[src/rtl/f_mem_loader.sv]
// f_mem_loader: streams filter coefficients into the F-vector memory, zero-pads unused taps,
// waits out the read register and holds filter_valid. Optional macro F_MEM_LOADER_CLEAR_EN adds a post-reset CLEAR.
module f_mem_loader #(
   parameter int WIDTH   = 16,
   parameter int SIZE    = 64,
   parameter int LOGSIZE = 6
) (
   input  logic               clk,
   input  logic               reset,
   input  logic               cfg_valid,
   input  logic [LOGSIZE:0]   cfg_taps,
   input  logic [WIDTH-1:0]   s_data_in,
   input  logic               s_valid_in,
   output logic               s_ready_out,
   output logic [WIDTH-1:0]   f_data_out,
   output logic [LOGSIZE-1:0] f_addr_out,
   output logic               f_wr_en_out,
   output logic               filter_valid,
   input  logic               filter_release,
   output logic               busy
);

   // state    | meaning
   // S_IDLE   | waiting for cfg_valid
   // S_LOAD   | accepting coefficients, one write per handshake
   // S_PAD    | writing zeros from the last tap up to SIZE-1
   // S_SETTLE | one idle cycle for the memory's registered read
   // S_READY  | filter_valid held until filter_release
   // S_CLEAR  | zeroing every address after reset (macro builds only)
   typedef enum logic [2:0] {
      S_IDLE,
      S_LOAD,
      S_PAD,
      S_SETTLE,
      S_READY
`ifdef F_MEM_LOADER_CLEAR_EN
      , S_CLEAR
`endif
   } state_t;

   localparam logic [LOGSIZE:0] SIZE_W = (LOGSIZE+1)'(SIZE);
   localparam logic [LOGSIZE:0] LAST_W = (LOGSIZE+1)'(SIZE - 1);
   localparam logic [LOGSIZE:0] ONE_W  = (LOGSIZE+1)'(1);

`ifdef F_MEM_LOADER_CLEAR_EN
   localparam state_t RESET_STATE = S_CLEAR;
`else
   localparam state_t RESET_STATE = S_IDLE;
`endif

   state_t             state_q, state_d;
   logic [LOGSIZE:0]   cnt_q, cnt_d;
   logic [LOGSIZE:0]   taps_q, taps_d;

   always_ff @(posedge clk) begin
      if (reset) begin
         state_q <= RESET_STATE;
         cnt_q   <= '0;
         taps_q  <= SIZE_W;
      end else begin
         state_q <= state_d;
         cnt_q   <= cnt_d;
         taps_q  <= taps_d;
      end
   end

   always_comb begin
      state_d      = state_q;
      cnt_d        = cnt_q;
      taps_d       = taps_q;
      s_ready_out  = 1'b0;
      f_wr_en_out  = 1'b0;
      f_addr_out   = '0;
      f_data_out   = '0;
      filter_valid = 1'b0;
      busy         = 1'b1;

      case (state_q)
         S_IDLE: begin
            busy = 1'b0;
            if (cfg_valid) begin
               // zero and oversize requests both mean a full-length filter
               taps_d  = (cfg_taps == '0 || cfg_taps > SIZE_W) ? SIZE_W : cfg_taps;
               cnt_d   = '0;
               state_d = S_LOAD;
            end
         end
         S_LOAD: begin
            s_ready_out = 1'b1;
            if (s_valid_in) begin
               f_wr_en_out = 1'b1;
               f_addr_out  = cnt_q[LOGSIZE-1:0];
               f_data_out  = s_data_in;
               cnt_d       = cnt_q + ONE_W;
               if (cnt_q == taps_q - ONE_W)
                  state_d = (taps_q < SIZE_W) ? S_PAD : S_SETTLE;
            end
         end
         S_PAD: begin
            f_wr_en_out = 1'b1;
            f_addr_out  = cnt_q[LOGSIZE-1:0];
            cnt_d       = cnt_q + ONE_W;
            if (cnt_q == LAST_W)
               state_d = S_SETTLE;
         end
         S_SETTLE: begin
            state_d = S_READY;
         end
         S_READY: begin
            busy         = 1'b0;
            filter_valid = 1'b1;
            if (filter_release)
               state_d = S_IDLE;
         end
`ifdef F_MEM_LOADER_CLEAR_EN
         S_CLEAR: begin
            f_wr_en_out = 1'b1;
            f_addr_out  = cnt_q[LOGSIZE-1:0];
            cnt_d       = cnt_q + ONE_W;
            if (cnt_q == LAST_W) begin
               cnt_d   = '0;
               state_d = S_IDLE;
            end
         end
`endif
         default: begin
            state_d = S_IDLE;
            cnt_d   = '0;
         end
      endcase
   end

endmodule

[config.mk]
export PLATFORM = ihp-sg13g2
export DESIGN_NAME = f_mem_loader
export DESIGN_NICKNAME = d
export VERILOG_FILES = /design/src/rtl/f_mem_loader.sv
export SDC_FILE = /design/constraint.sdc
export NUM_CORES = 1
export LEC_CHECK = 0
export BUFFER_PORTS_ARGS = -buffer_cell sg13g2_buf_4
export CAP_MARGIN = 5
export CORE_AREA = 22 22 94 97
export DETAILED_ROUTE_END_ITERATION = 10
export DIE_AREA = 0 0 116 119
export HOLD_SLACK_MARGIN = 0.15
export PLACE_DENSITY = 0.81
export SLEW_MARGIN = 20
export SYNTH_ARGS = -nofsm -noshare
export SYNTH_HDL_FRONTEND = slang
export SYNTH_SLANG_ARGS = --single-unit
[constraint.sdc]
create_clock -name clk -period 1.12 [get_ports clk]
set_clock_uncertainty 0.1 [all_clocks]
set_input_delay 0.168 -clock clk [delete_from_list [all_inputs] [get_ports clk]]
set_output_delay 0.168 -clock clk [all_outputs]
set_load 0.02 [all_outputs]
# [Yosys cells after proc, flatten, opt, wreduce, memory -nomap -nowiden]
# Cells that the tools add are included.
[totals] regBits=17 output_inout_bits=26 elab_cells=47
[classes] n_addsub=2 magnitude_cmp=2 eq_ne=11 mux=20 bitwise_logic=1 n_reduce_logical=8
[ops] cell="16-bit 2-to-1 mux" count=2
[ops] cell="7-bit case mux with 4 select lines" count=1
[ops] cell="7-bit 2-to-1 mux" count=3
[ops] cell="3-bit 2-to-1 mux" count=5
[ops] cell="3-bit case mux with 5 select lines" count=1
[ops] cell="6-bit case mux with 2 select lines" count=1
[ops] cell="2-bit inequality test (second input constant)" count=5
[ops] cell="7-bit by 1-bit adder with 7-bit output (second input constant)" count=1
[ops] cell="7-bit by 6-bit == test with 1-bit output (second input constant)" count=1
[ops] cell="7-bit == test" count=1
[ops] cell="7-bit greater-than comparator (second input constant)" count=1
[ops] cell="7-bit zero test" count=1
[ops] cell="7-bit less-than comparator (second input constant)" count=1
[ops] cell="7-bit by 1-bit subtractor with 7-bit output (second input constant)" count=1
[ops] cell="3-bit by 2-bit == test with 1-bit output (second input constant)" count=2
[ops] cell="6-bit 2-to-1 mux" count=1
[ops] cell="1-bit 2-to-1 mux" count=5
[ops] cell="5-bit AND reduction" count=1
[ops] cell="2-bit OR reduction" count=2
[ops] cell="3-bit by 1-bit == test with 1-bit output (second input constant)" count=1
[ops] cell="3-bit == test (second input constant)" count=1
[ops] cell="3-bit zero test" count=1
[ops] cell="3-bit AND reduction" count=1
[ops] cell="1-bit case mux with 2 select lines" count=1
[ops] cell="other kinds (3)" count=3

# [Longest topological paths before layout]
# Gate-level depths: netlist of run 1.
[depth] depth_word=5 mapped_depth=6 ltp_nobuf=5

# [Worst setup path after synthesis of run 1]
# No wires, ideal clock.
[synth_timing] path_type="register to register" startpoint="register taps_q[1]" endpoint="register state_q[1]" setup_ns=0.117 t_arrival_ns=0.903 setup_slack_ns=0.000 path_stages_with_launch=6 path_cell_list="dfrbpq_1 > or3_1 > nor3_1 > mux2_1 > nor4_2 > a21o_1"
[synth_via] elab_chain_len=4
[synth_rtl] item="start, declared" line_no="53" source="logic [LOGSIZE:0] taps_q, taps_d;"
[synth_rtl] item="start signal, assigned" line_no="63" source="taps_q <= taps_d;"
[synth_rtl] item="7-bit by 1-bit subtractor with 7-bit output" line_no="95" source="if (cnt_q == taps_q - ONE_W)"
[synth_rtl] item="7-bit == test" line_no="95"
[synth_rtl] item="2-bit inequality test (no line)"
[synth_rtl] item="5-bit AND reduction (no line)"
[synth_rtl] item="end signal, assigned" line_no="61" source="state_q <= state_d;"
[synth_rtl] item="end, declared" line_no="51" source="state_t state_q, state_d;"
# No other way between the ends.
# A chain may end at the register's enable or synchronous reset.

# [Worst setup path after layout of run 1]
[layout_timing] startpoint="register state_q[1]" endpoint="output f_data_out[7]"
[layout_via] elab_chain_len=2
[layout_rtl] item="3-bit by 1-bit == test with 1-bit output" line_no="78" source="case (state_q)"
[layout_rtl] item="16-bit 2-to-1 mux" line_no="78"
[layout_rtl] item="end, declared" line_no="15" source="output logic [WIDTH-1:0] f_data_out,"
# No other way between the ends.

==> results_dict.tcl, run 1 <==
set metrics [dict create \
    syn_area_per_cell_um2 13.8 \
    metal2_length_um 3510 \
    grt_pass1_vias 1416 \
    antenna_cells 0 \
    die_x_um 116 \
    finalCritPeriodShare_pct 110 \
    wl_metal4_um 115 \
    wl_um 6210 \
    regArea_um2 846 \
    area_delta_synth_final_pct 75.9 \
    synth-main-ff-cell "dfrbpq_1" \
    worstMarginPinSlew_ns 0.176 \
    finalSetupTns_ns -2.30 \
    synthTopCellsByArea "dfrbpq_1, and2_1, a21oi_1, nand3b_1, nor2_1" \
    dieArea_mm2 0.0138 \
    critPathKind "flop to output pin" \
    rows 19 \
    crit_required_ns 0.85 \
    core_mm2 0.00514 \
    place_congestion 0.616 \
    timing.hold.worst.class "input port to flop" \
    yosysTopAreaCell "dfrbpq_1" \
    min_delay_path_depth 4 \
    multiInputGateArea_mm2 0.00137 \
    synth_common_cells "and2_1, dfrbpq_1, a21oi_1" \
    worstSetupStartpointType "flop" \
    grt_max_degree 9 \
    post-route-util_pct 77.3 \
    rsz0062_at_grt "yes" \
    pre_cts_ws_ns -0.0276 \
    ys_seq_elements 17 \
    ant_nets 0 \
    first_pass_iters 4 \
    grt_pass1_wl_um 9380 \
    grt_antenna_before_repair 0 \
    synth.top_cell.area_share_pct 36.9 \
    drive_gt1_share_pct 33.1 \
    cp-end-kind "output pin" \
    status "finished, violations left" \
    fin_area_mm2 0.00397 \
    wl_per_cell_um 21.9 \
    synth_cell_types 27 \
    drt_iter0_markers 67 \
    clk_pin_slew_worst_paths_ns 0.04 \
    crit_chain "nand2b_1, nor3_2, buf_2, and2_1, buf_8" \
    numCtsBuffers 5 \
    synth_most_common_cell "and2_1" \
    nets 311 \
    grt_overflow 0 \
    setup_slack_ns -0.110 \
    finalPower_mw 1.46 \
    place_hpwl_um 4680 \
    p_per_area_mw_per_mm2 369 \
    slowest_stage "dfrbpq_2" \
    drc 0 \
    vias 1476 \
    critical_path.top_delay_family "simple AND/OR/NAND/NOR gates" \
    max_freq_ghz 0.813 \
    drv_slew 0 \
    io_buffer_count 53 \
    cts_buffer_depth 2 \
    ys_seq_area_share_pct 36.9 \
    clock_latency_ns 0.19 \
    finalSetupViolCount 32 \
    ys_warn_count 1 \
    cts_root_buffer "buf_4" \
    hold_violations 0 \
    htree_levels 2 \
    netlist_area_mm2 0.00226 \
    p_leak_nw 116 \
    ir_drop_mv 4.15 \
    maxCapViolCount 0 \
    critPathMaxStageDelay_ns 0.20 \
    syn_inst 164 \
    groute.usage.overall_pct 6.14 \
    wl_metal3_um 2580 \
    die_h_um 119 \
    viasPerCell 5.20 \
    cts_tree "done" \
    critPathArrivalTime_ns 0.96 \
    fin_crit_ns 1.23 \
    drv_fanout 0 \
    path_depth 5 \
    ios 54 \
    slew_headroom_pct 93.0 \
    path_buf_inv 2 \
    cts_sinks 17 \
    r2r_cells 8 \
    initial_core_util_pct 43.9 \
    nFillCells 214 \
    worst-path-max-fanout 7 \
    tapcell.inserted 0 \
    place_area_mm2 0.00329 \
    violations "negative setup slack" \
]
[routing by layer]
layer,track usage [%],up-vias,share of wire (%)
Metal3,9.59,24,42
Metal4,0,0,1.9
Metal2,15.9,656,57
Metal5,0,-,0
Metal1,-,796,-
[power by group]
group | switching, mW | internal, mW
clock | 0.143 | 0.172
combinational | 0.123 | 0.180
sequential | 0.00931 | 0.838
[repair_timing]
item,in CTS,in global routing
hold buffers,9,0
gates resized for setup,32,25
endpoints found under the hold margin,8,0
setup buffers,8,7
setup endpoints to repair,25,42
pin swaps,22,28
[worst paths after layout]
path / startpoint / end / slack [ns]
setup / recovery: state_q[1] / f_data_out[7] / -0.11
hold / removal: filter_release / state_q[2] / 0.16
setup reg to reg: state_q[1] / cnt_q[5] / -0.05
hold reg to reg: taps_q[5] / taps_q[5] / 0.22
[registers in the layout (all words and copies together) (netlist names)]
name     flops
cnt_q        7
taps_q       7
state_q      3
[worst min-delay path: cells and delay by family]
family                 cells  cell delay, ns
buffers and inverters      1            0.06
and+or+nand+nor            2            0.13
AOI/OAI and AO/OA          1            0.05
[final cells by class]
cell class	count	share of cell area, %
repair buffers	103	37.5
multi-input cells	130	34.6
flip-flops and latches	17	21.3
tie cells	17	3.11
clock buffers	5	1.83
inverters	9	1.23
clock inverters	3	0.412
[cell usage in the layout (no fill, tap or decap), types with 11 or more instances in the layout]
cell     count
a21oi_1     14
and2_1      19
buf_1       33
buf_4       34
buf_8       27
inv_1       12
nand2_1     11
tiehi       17
[through the flow]
stage / hold slack (ns) / std cells
after floorplan: 0.121 / 180
after global placement: 0.193 / 253
after detailed placement: 0.216 / 253
after CTS: 0.154 / 278
after global routing: 0.181 / 284
final: 0.160 / 284
[kinds of logic (layout without fill, tap and decap cells)]
kind of cell | after synthesis | count (layout) | share of synthesized area (%)
and+or+nand+nor | 91 | 91 | 38.8
muxes | 2 | 2 | 1.61
DFF | 17 | 17 | 36.9
buffers and inverters | 16 | 120 | 4.91
xor gates and xnor gates | 5 | 5 | 3.22
AOI/OAI and AO/OA | 32 | 32 | 14.2
other | 1 | 17 | 0.322
No activity file was read; power rests on OpenSTA's default activity.
==> run 2, diff against run 1 <==
--- a/config.mk
+++ b/config.mk
@@ -5,6 +5,7 @@
 export SDC_FILE = /design/constraint.sdc
 export NUM_CORES = 1
 export LEC_CHECK = 0
+export ABC_AREA = 1
 export BUFFER_PORTS_ARGS = -buffer_cell sg13g2_buf_4
 export CAP_MARGIN = 5
 export CORE_AREA = 22 22 94 97
==> results_dict.tcl, run 2 <==
set metrics [dict create \
    place_hpwl_um 4850 \
    die_h_um 119 \
    status "finished, violations left" \
    critPathMaxStageDelay_ns 0.21 \
    cts_sinks 17 \
    crit_chain "inv_1, nand2_2, inv_4, nor2_2, inv_2, nand2_2, buf_2, nor2_2, buf_8" \
    place_area_mm2 0.00335 \
    max_freq_ghz 0.757 \
    initial_core_util_pct 43.9 \
    r2r_cells 12 \
    numCtsBuffers 5 \
    clk_pin_slew_worst_paths_ns 0.04 \
    p_clk_share_pct 10.4 \
    finalSetupTns_ns -3.99 \
    grt_pass1_vias 1530 \
    internal_power_mw 2.00 \
    finalSetupViolCount 28 \
    cts_buffer_depth 2 \
    drt_iter0_markers 96 \
    post-route-util_pct 78.9 \
    power_switching_mw 1.08 \
    violations "negative setup slack" \
    drv_fanout 0 \
    critPathKind "flop to output pin" \
    dieArea_mm2 0.0138 \
    synth-main-ff-cell "dfrbpq_1" \
    drive_gt1_share_pct 38.6 \
    ys_seq_area_share_pct 36.9 \
    core_mm2 0.00514 \
    sw_frac_of_total_pct 35.1 \
    top_regs "cnt_q: 7 flops, taps_q: 7 flops, state_q: 3 flops" \
    finalPower_mw 3.09 \
    worst-path-max-fanout 5 \
    finalCritPeriodShare_pct 118 \
    grt_overflow 0 \
    viasPerCell 4.99 \
    ys_seq_elements 17 \
    layout_common_cells "buf_4, buf_1, nand2_1" \
    area_delta_synth_final_pct 79.6 \
    groute.usage.overall_pct 6.32 \
    tapcell.inserted 0 \
    critPathArrivalTime_ns 1.05 \
    ir_drop_mv 9.23 \
    maxCapViolCount 0 \
    synthTopCellsByArea "dfrbpq_1, nand2_1, nor2_1, nor2b_1, a21oi_1" \
    synth.top_cell.area_share_pct 36.9 \
    worstMarginPinSlew_ns 0.184 \
    p_comb_share_pct 54.4 \
    grt_antenna_before_repair 0 \
    wl_per_cell_um 21.6 \
    cts_root_buffer "buf_4" \
    first_pass_iters 4 \
    cp-end-kind "output pin" \
    place_congestion 0.511 \
    ys_warn_count 1 \
    rows 19 \
    final_common_cell "buf_4" \
    htree_levels 2 \
    timing.hold.worst.class "input port to flop" \
    synth_common_cells "nand2_1, nor2_1, inv_1" \
    p_leak_nw 104 \
    netlist_area_mm2 0.00226 \
    ant_nets 0 \
    worstSetupStartpointType "flop" \
    grt_max_degree 9 \
    min_delay_path_depth 4 \
    drv_slew 0 \
    die_x_um 116 \
    crit_required_ns 0.85 \
    vias 1578 \
    fin_crit_ns 1.32 \
    grt_pass1_wl_um 9730 \
    drc 0 \
    syn_inst 185 \
    setup_slack_ns -0.202 \
    p_per_area_mw_per_mm2 761 \
    clock_latency_ns 0.18 \
    hold_violations 0 \
    synth_most_common_cell "nand2_1" \
    slew_headroom_pct 92.7 \
    fin_area_mm2 0.00405 \
    rsz0062_at_grt "yes" \
    io_buffer_count 53 \
    slowest_stage "dfrbpq_2" \
    nets 343 \
    cts_tree "done" \
    ios 54 \
    synth_cell_types 24 \
    yosysTopAreaCell "dfrbpq_1" \
    pwr-share-seq_pct 35.3 \
    wl_um 6830 \
    syn_area_per_cell_um2 12.2 \
    antenna_cells 0 \
]
-- run 2: cell types whose count changed in the layout (fill, tap and decap cells not counted), sizes merged, moves of 10 or more --
cell / delta
nor2b: +10
inv: +16
and2: -26
nand3b: -10
nor2: +16
nand2: +28
-- run 2: worst max-delay path, delay by kind of cell (launching register included) --
kind / cells / cell delay (ns)
AND/OR/NAND/NOR: 4 / 0.28
flip-flops: 1 / 0.21
buffers and inverters: 5 / 0.38
-- run 2: final timing paths --
kind                       start       endpoint  slack (ns)
setup / recovery      state_q[1]  f_addr_out[5]       -0.20
hold / removal    filter_release     state_q[2]        0.20
setup reg to reg       taps_q[1]     state_q[1]       -0.16
hold reg to reg         cnt_q[3]       cnt_q[3]        0.23
-- run 2: repair_timing --
action / 4_1_cts / 5_1_grt
setup buffers: 15 / 14
setup endpoints to repair: 27 / 40
pin swaps: 7 / 13
hold buffers: 8 / 0
endpoints found under the hold margin: 6 / 0
resized for setup: 27 / 39
-- run 2: logic make-up (layout without fill, tap and decap cells) --
family	Yosys count	count (layout)	synth area share, %
compound gates	26	26	10.7
simple gates	107	107	40.1
buf+inv	27	142	7.40
other cells	1	17	0.322
flops	17	17	36.9
xor+xnor	7	7	4.51
-- run 2: per-layer routing --
metal | vias to the layer above | GRT usage, % | wire length, um | part of all wire [%]
Metal5 | - | 0 | 0 | 0
Metal4 | 0 | 0.211 | 285 | 4.2
Metal3 | 46 | 8.19 | 2250 | 33
Metal2 | 689 | 18.4 | 4290 | 63
Metal1 | 843 | - | - | -
-- run 2: area by class of cell --
| type | count | area (um2) |
|---|---|---|
| sequential | 17 | 847 |
| tie | 17 | 123 |
| timing repair buffer | 109 | 1480 |
| clock inverter | 3 | 16.3 |
| fill | 242 | 1090 |
| inverter | 25 | 154 |
| multi-input combinational | 140 | 1360 |
| clock buffer | 5 | 72.6 |
-- run 2: stage by stage --
| stage | instances | setup slack [ns] | hold slack, ns |
|---|---|---|---|
| final | 316 | -0.202 | 0.201 |
| after global routing | 316 | -0.317 | 0.217 |
| after CTS | 310 | -0.189 | 0.203 |
| after detailed placement | 281 | -0.0928 | 0.220 |
| after global placement | 281 | -0.0404 | 0.219 |
| after floorplan | 201 | -0.0540 | 0.127 |
-- run 2: power by group through the flow --
| stage | clock [mW] | combinational (mW) | sequential, mW |
|---|---|---|---|
| after floorplan | 0 | 0.754 | 1.06 |
| after global placement | 0 | 1.22 | 1.07 |
| after detailed placement | 0 | 1.24 | 1.08 |
| after CTS | 0.327 | 1.46 | 1.08 |
| after global routing | 0.352 | 1.82 | 1.10 |
| final | 0.319 | 1.68 | 1.09 |
==> run 3, diff against run 2 <==
--- a/config.mk
+++ b/config.mk
@@ -7,12 +7,12 @@
 export LEC_CHECK = 0
 export ABC_AREA = 1
 export BUFFER_PORTS_ARGS = -buffer_cell sg13g2_buf_4
-export CAP_MARGIN = 5
 export CORE_AREA = 22 22 94 97
 export DETAILED_ROUTE_END_ITERATION = 10
 export DIE_AREA = 0 0 116 119
 export HOLD_SLACK_MARGIN = 0.15
 export PLACE_DENSITY = 0.81
+export SETUP_SLACK_MARGIN = 0.02
 export SLEW_MARGIN = 20
 export SYNTH_ARGS = -nofsm -noshare
 export SYNTH_HDL_FRONTEND = slang
==> results_dict.tcl, run 3 (synthesized netlist as in run 2, its figures left out) <==
set metrics [dict create \
    p_per_area_mw_per_mm2 764 \
    antenna_cells 0 \
    nFillCells 211 \
    top_regs "cnt_q: 7 flops, taps_q: 7 flops, state_q: 3 flops" \
    crit_chain "inv_4, nor2_2, buf_1, o21ai_1, nand2_2, inv_2, nand2_2, buf_1, inv_2, buf_8" \
    place_congestion 0.506 \
    pre_cts_ws_ns -0.0978 \
    critPathKind "flop to output pin" \
    io_buffer_count 53 \
    critPathArrivalTime_ns 1.08 \
    dieArea_mm2 0.0138 \
    wl_per_cell_um 22.0 \
    drive_gt1_share_pct 41.3 \
    die_h_um 119 \
    first_pass_iters 4 \
    wl_um 6830 \
    violations "negative setup slack" \
    vias 1554 \
    critPathMaxStageDelay_ns 0.20 \
    p_leak_nw 111 \
    ios 54 \
    power_switching_mw 1.11 \
    layout_common_cells "buf_4, buf_1, nand2_1" \
    internal_power_mw 2.00 \
    cts_tree "done" \
    numCtsBuffers 5 \
    die_x_um 116 \
    nets 337 \
    drc 0 \
    slowest_stage "dfrbpq_2" \
    cts_root_buffer "buf_4" \
    p_comb_share_pct 54.5 \
    grt_overflow 0 \
    hold_violations 0 \
    pwr-share-seq_pct 35.1 \
    hold-worst-slack_ns 0.228 \
    multiInputGateArea_mm2 0.00140 \
    wl_metal3_um 2170 \
    clk_pin_slew_worst_paths_ns 0.04 \
    crit_required_ns 0.85 \
    finalCritPeriodShare_pct 120 \
    tapcell.inserted 0 \
    setup_slack_ns -0.224 \
    worst-path-max-fanout 7 \
    htree_levels 2 \
    viasPerCell 5.01 \
    fin_crit_ns 1.34 \
    worstSetupStartpointType "flop" \
    ir_drop_mv 7.59 \
    cts_sinks 17 \
    wl_metal4_um 134 \
    max_freq_ghz 0.744 \
    cts_buffer_depth 2 \
    ant_nets 0 \
    regArea_um2 844 \
    drv_fanout 0 \
    rows 19 \
    place_hpwl_um 4810 \
    grt_pass1_vias 1464 \
    p_clk_share_pct 10.4 \
    metal2_length_um 4520 \
    area_delta_synth_final_pct 80.4 \
    timing.hold.worst.class "flop to flop" \
    rsz0062_at_grt "yes" \
    finalSetupViolCount 29 \
    r2r_cells 12 \
    grt_antenna_before_repair 0 \
    maxCapViolCount 0 \
    min_delay_path_depth 2 \
    drt_iter0_markers 75 \
    drv_slew 0 \
    worstMarginPinSlew_ns 0.159 \
    groute.usage.overall_pct 6.50 \
    slew_headroom_pct 93.7 \
    core_mm2 0.00514 \
    sw_frac_of_total_pct 35.6 \
    initial_core_util_pct 43.9 \
    final_common_cell "buf_4" \
    clock_latency_ns 0.19 \
    status "finished, violations left" \
    cp-end-kind "output pin" \
    grt_pass1_wl_um 9870 \
    grt_max_degree 9 \
]
-- run 3: metal layers --
metal   track usage [%]  up-vias  part of all wire [%]
Metal1                -      830                     -
Metal5                0        -                     0
Metal4            0.211        0                   2.0
Metal2             20.2      696                    66
Metal3             7.51       28                    32
-- run 3: cell type report --
class | instances | share of cell area (%)
tie cells | 17 | 3.03
inverters | 25 | 4.06
clock buffers | 5 | 1.78
flip-flops and latches | 17 | 20.7
clock inverters | 3 | 0.401
multi-input cells | 140 | 34.3
repair buffers | 103 | 35.6
-- run 3: metrics by stage --
step / utilization [%] / instances / setup TNS, ns / cell area (um2) / power (mW)
floorplan: - / 201 / 0 / 2420 / 1.84
global placement: 65.9 / 280 / -0.237 / 3390 / 2.32
finish: 79.2 / 310 / -4.05 / 4070 / 3.11
global route: 79.2 / 310 / -5.94 / 4070 / 3.29
detailed placement: 65.9 / 280 / -1.01 / 3390 / 2.36
CTS: 75.3 / 304 / -3.55 / 3870 / 2.90
-- run 3: path summary, 6_finish.rpt --
path	startpoint	end	slack (ns)
max	state_q[0]	f_wr_en_out	-0.22
min	taps_q[5]	taps_q[5]	0.23
max reg2reg	state_q[0]	cnt_q[0]	-0.14
min reg2reg	taps_q[5]	taps_q[5]	0.23
-- run 3: power groups by stage --
stage | Sequential [mW] | Clock (mW) | Combinational [mW]
after floorplan | 1.06 | 0 | 0.780
after global placement | 1.08 | 0 | 1.24
after detailed placement | 1.08 | 0 | 1.27
after CTS | 1.08 | 0.327 | 1.49
after global routing | 1.10 | 0.351 | 1.83
final | 1.09 | 0.323 | 1.69
-- run 3: timing repair --
| action | in CTS | in global routing |
|---|---|---|
| gates resized for setup | 32 | 31 |
| endpoints found under the setup margin | 29 | 40 |
| hold endpoints to repair | 11 | 0 |
| hold buffers | 9 | 0 |
| pin swaps | 5 | 14 |
| setup buffers | 9 | 11 |
-- run 3: critical path, delay by kind of cell (launching register included) --
family          cells  cell delay, ns
buf+inv             6            0.37
simple gates        3            0.25
flops               1            0.20
compound gates      1            0.06
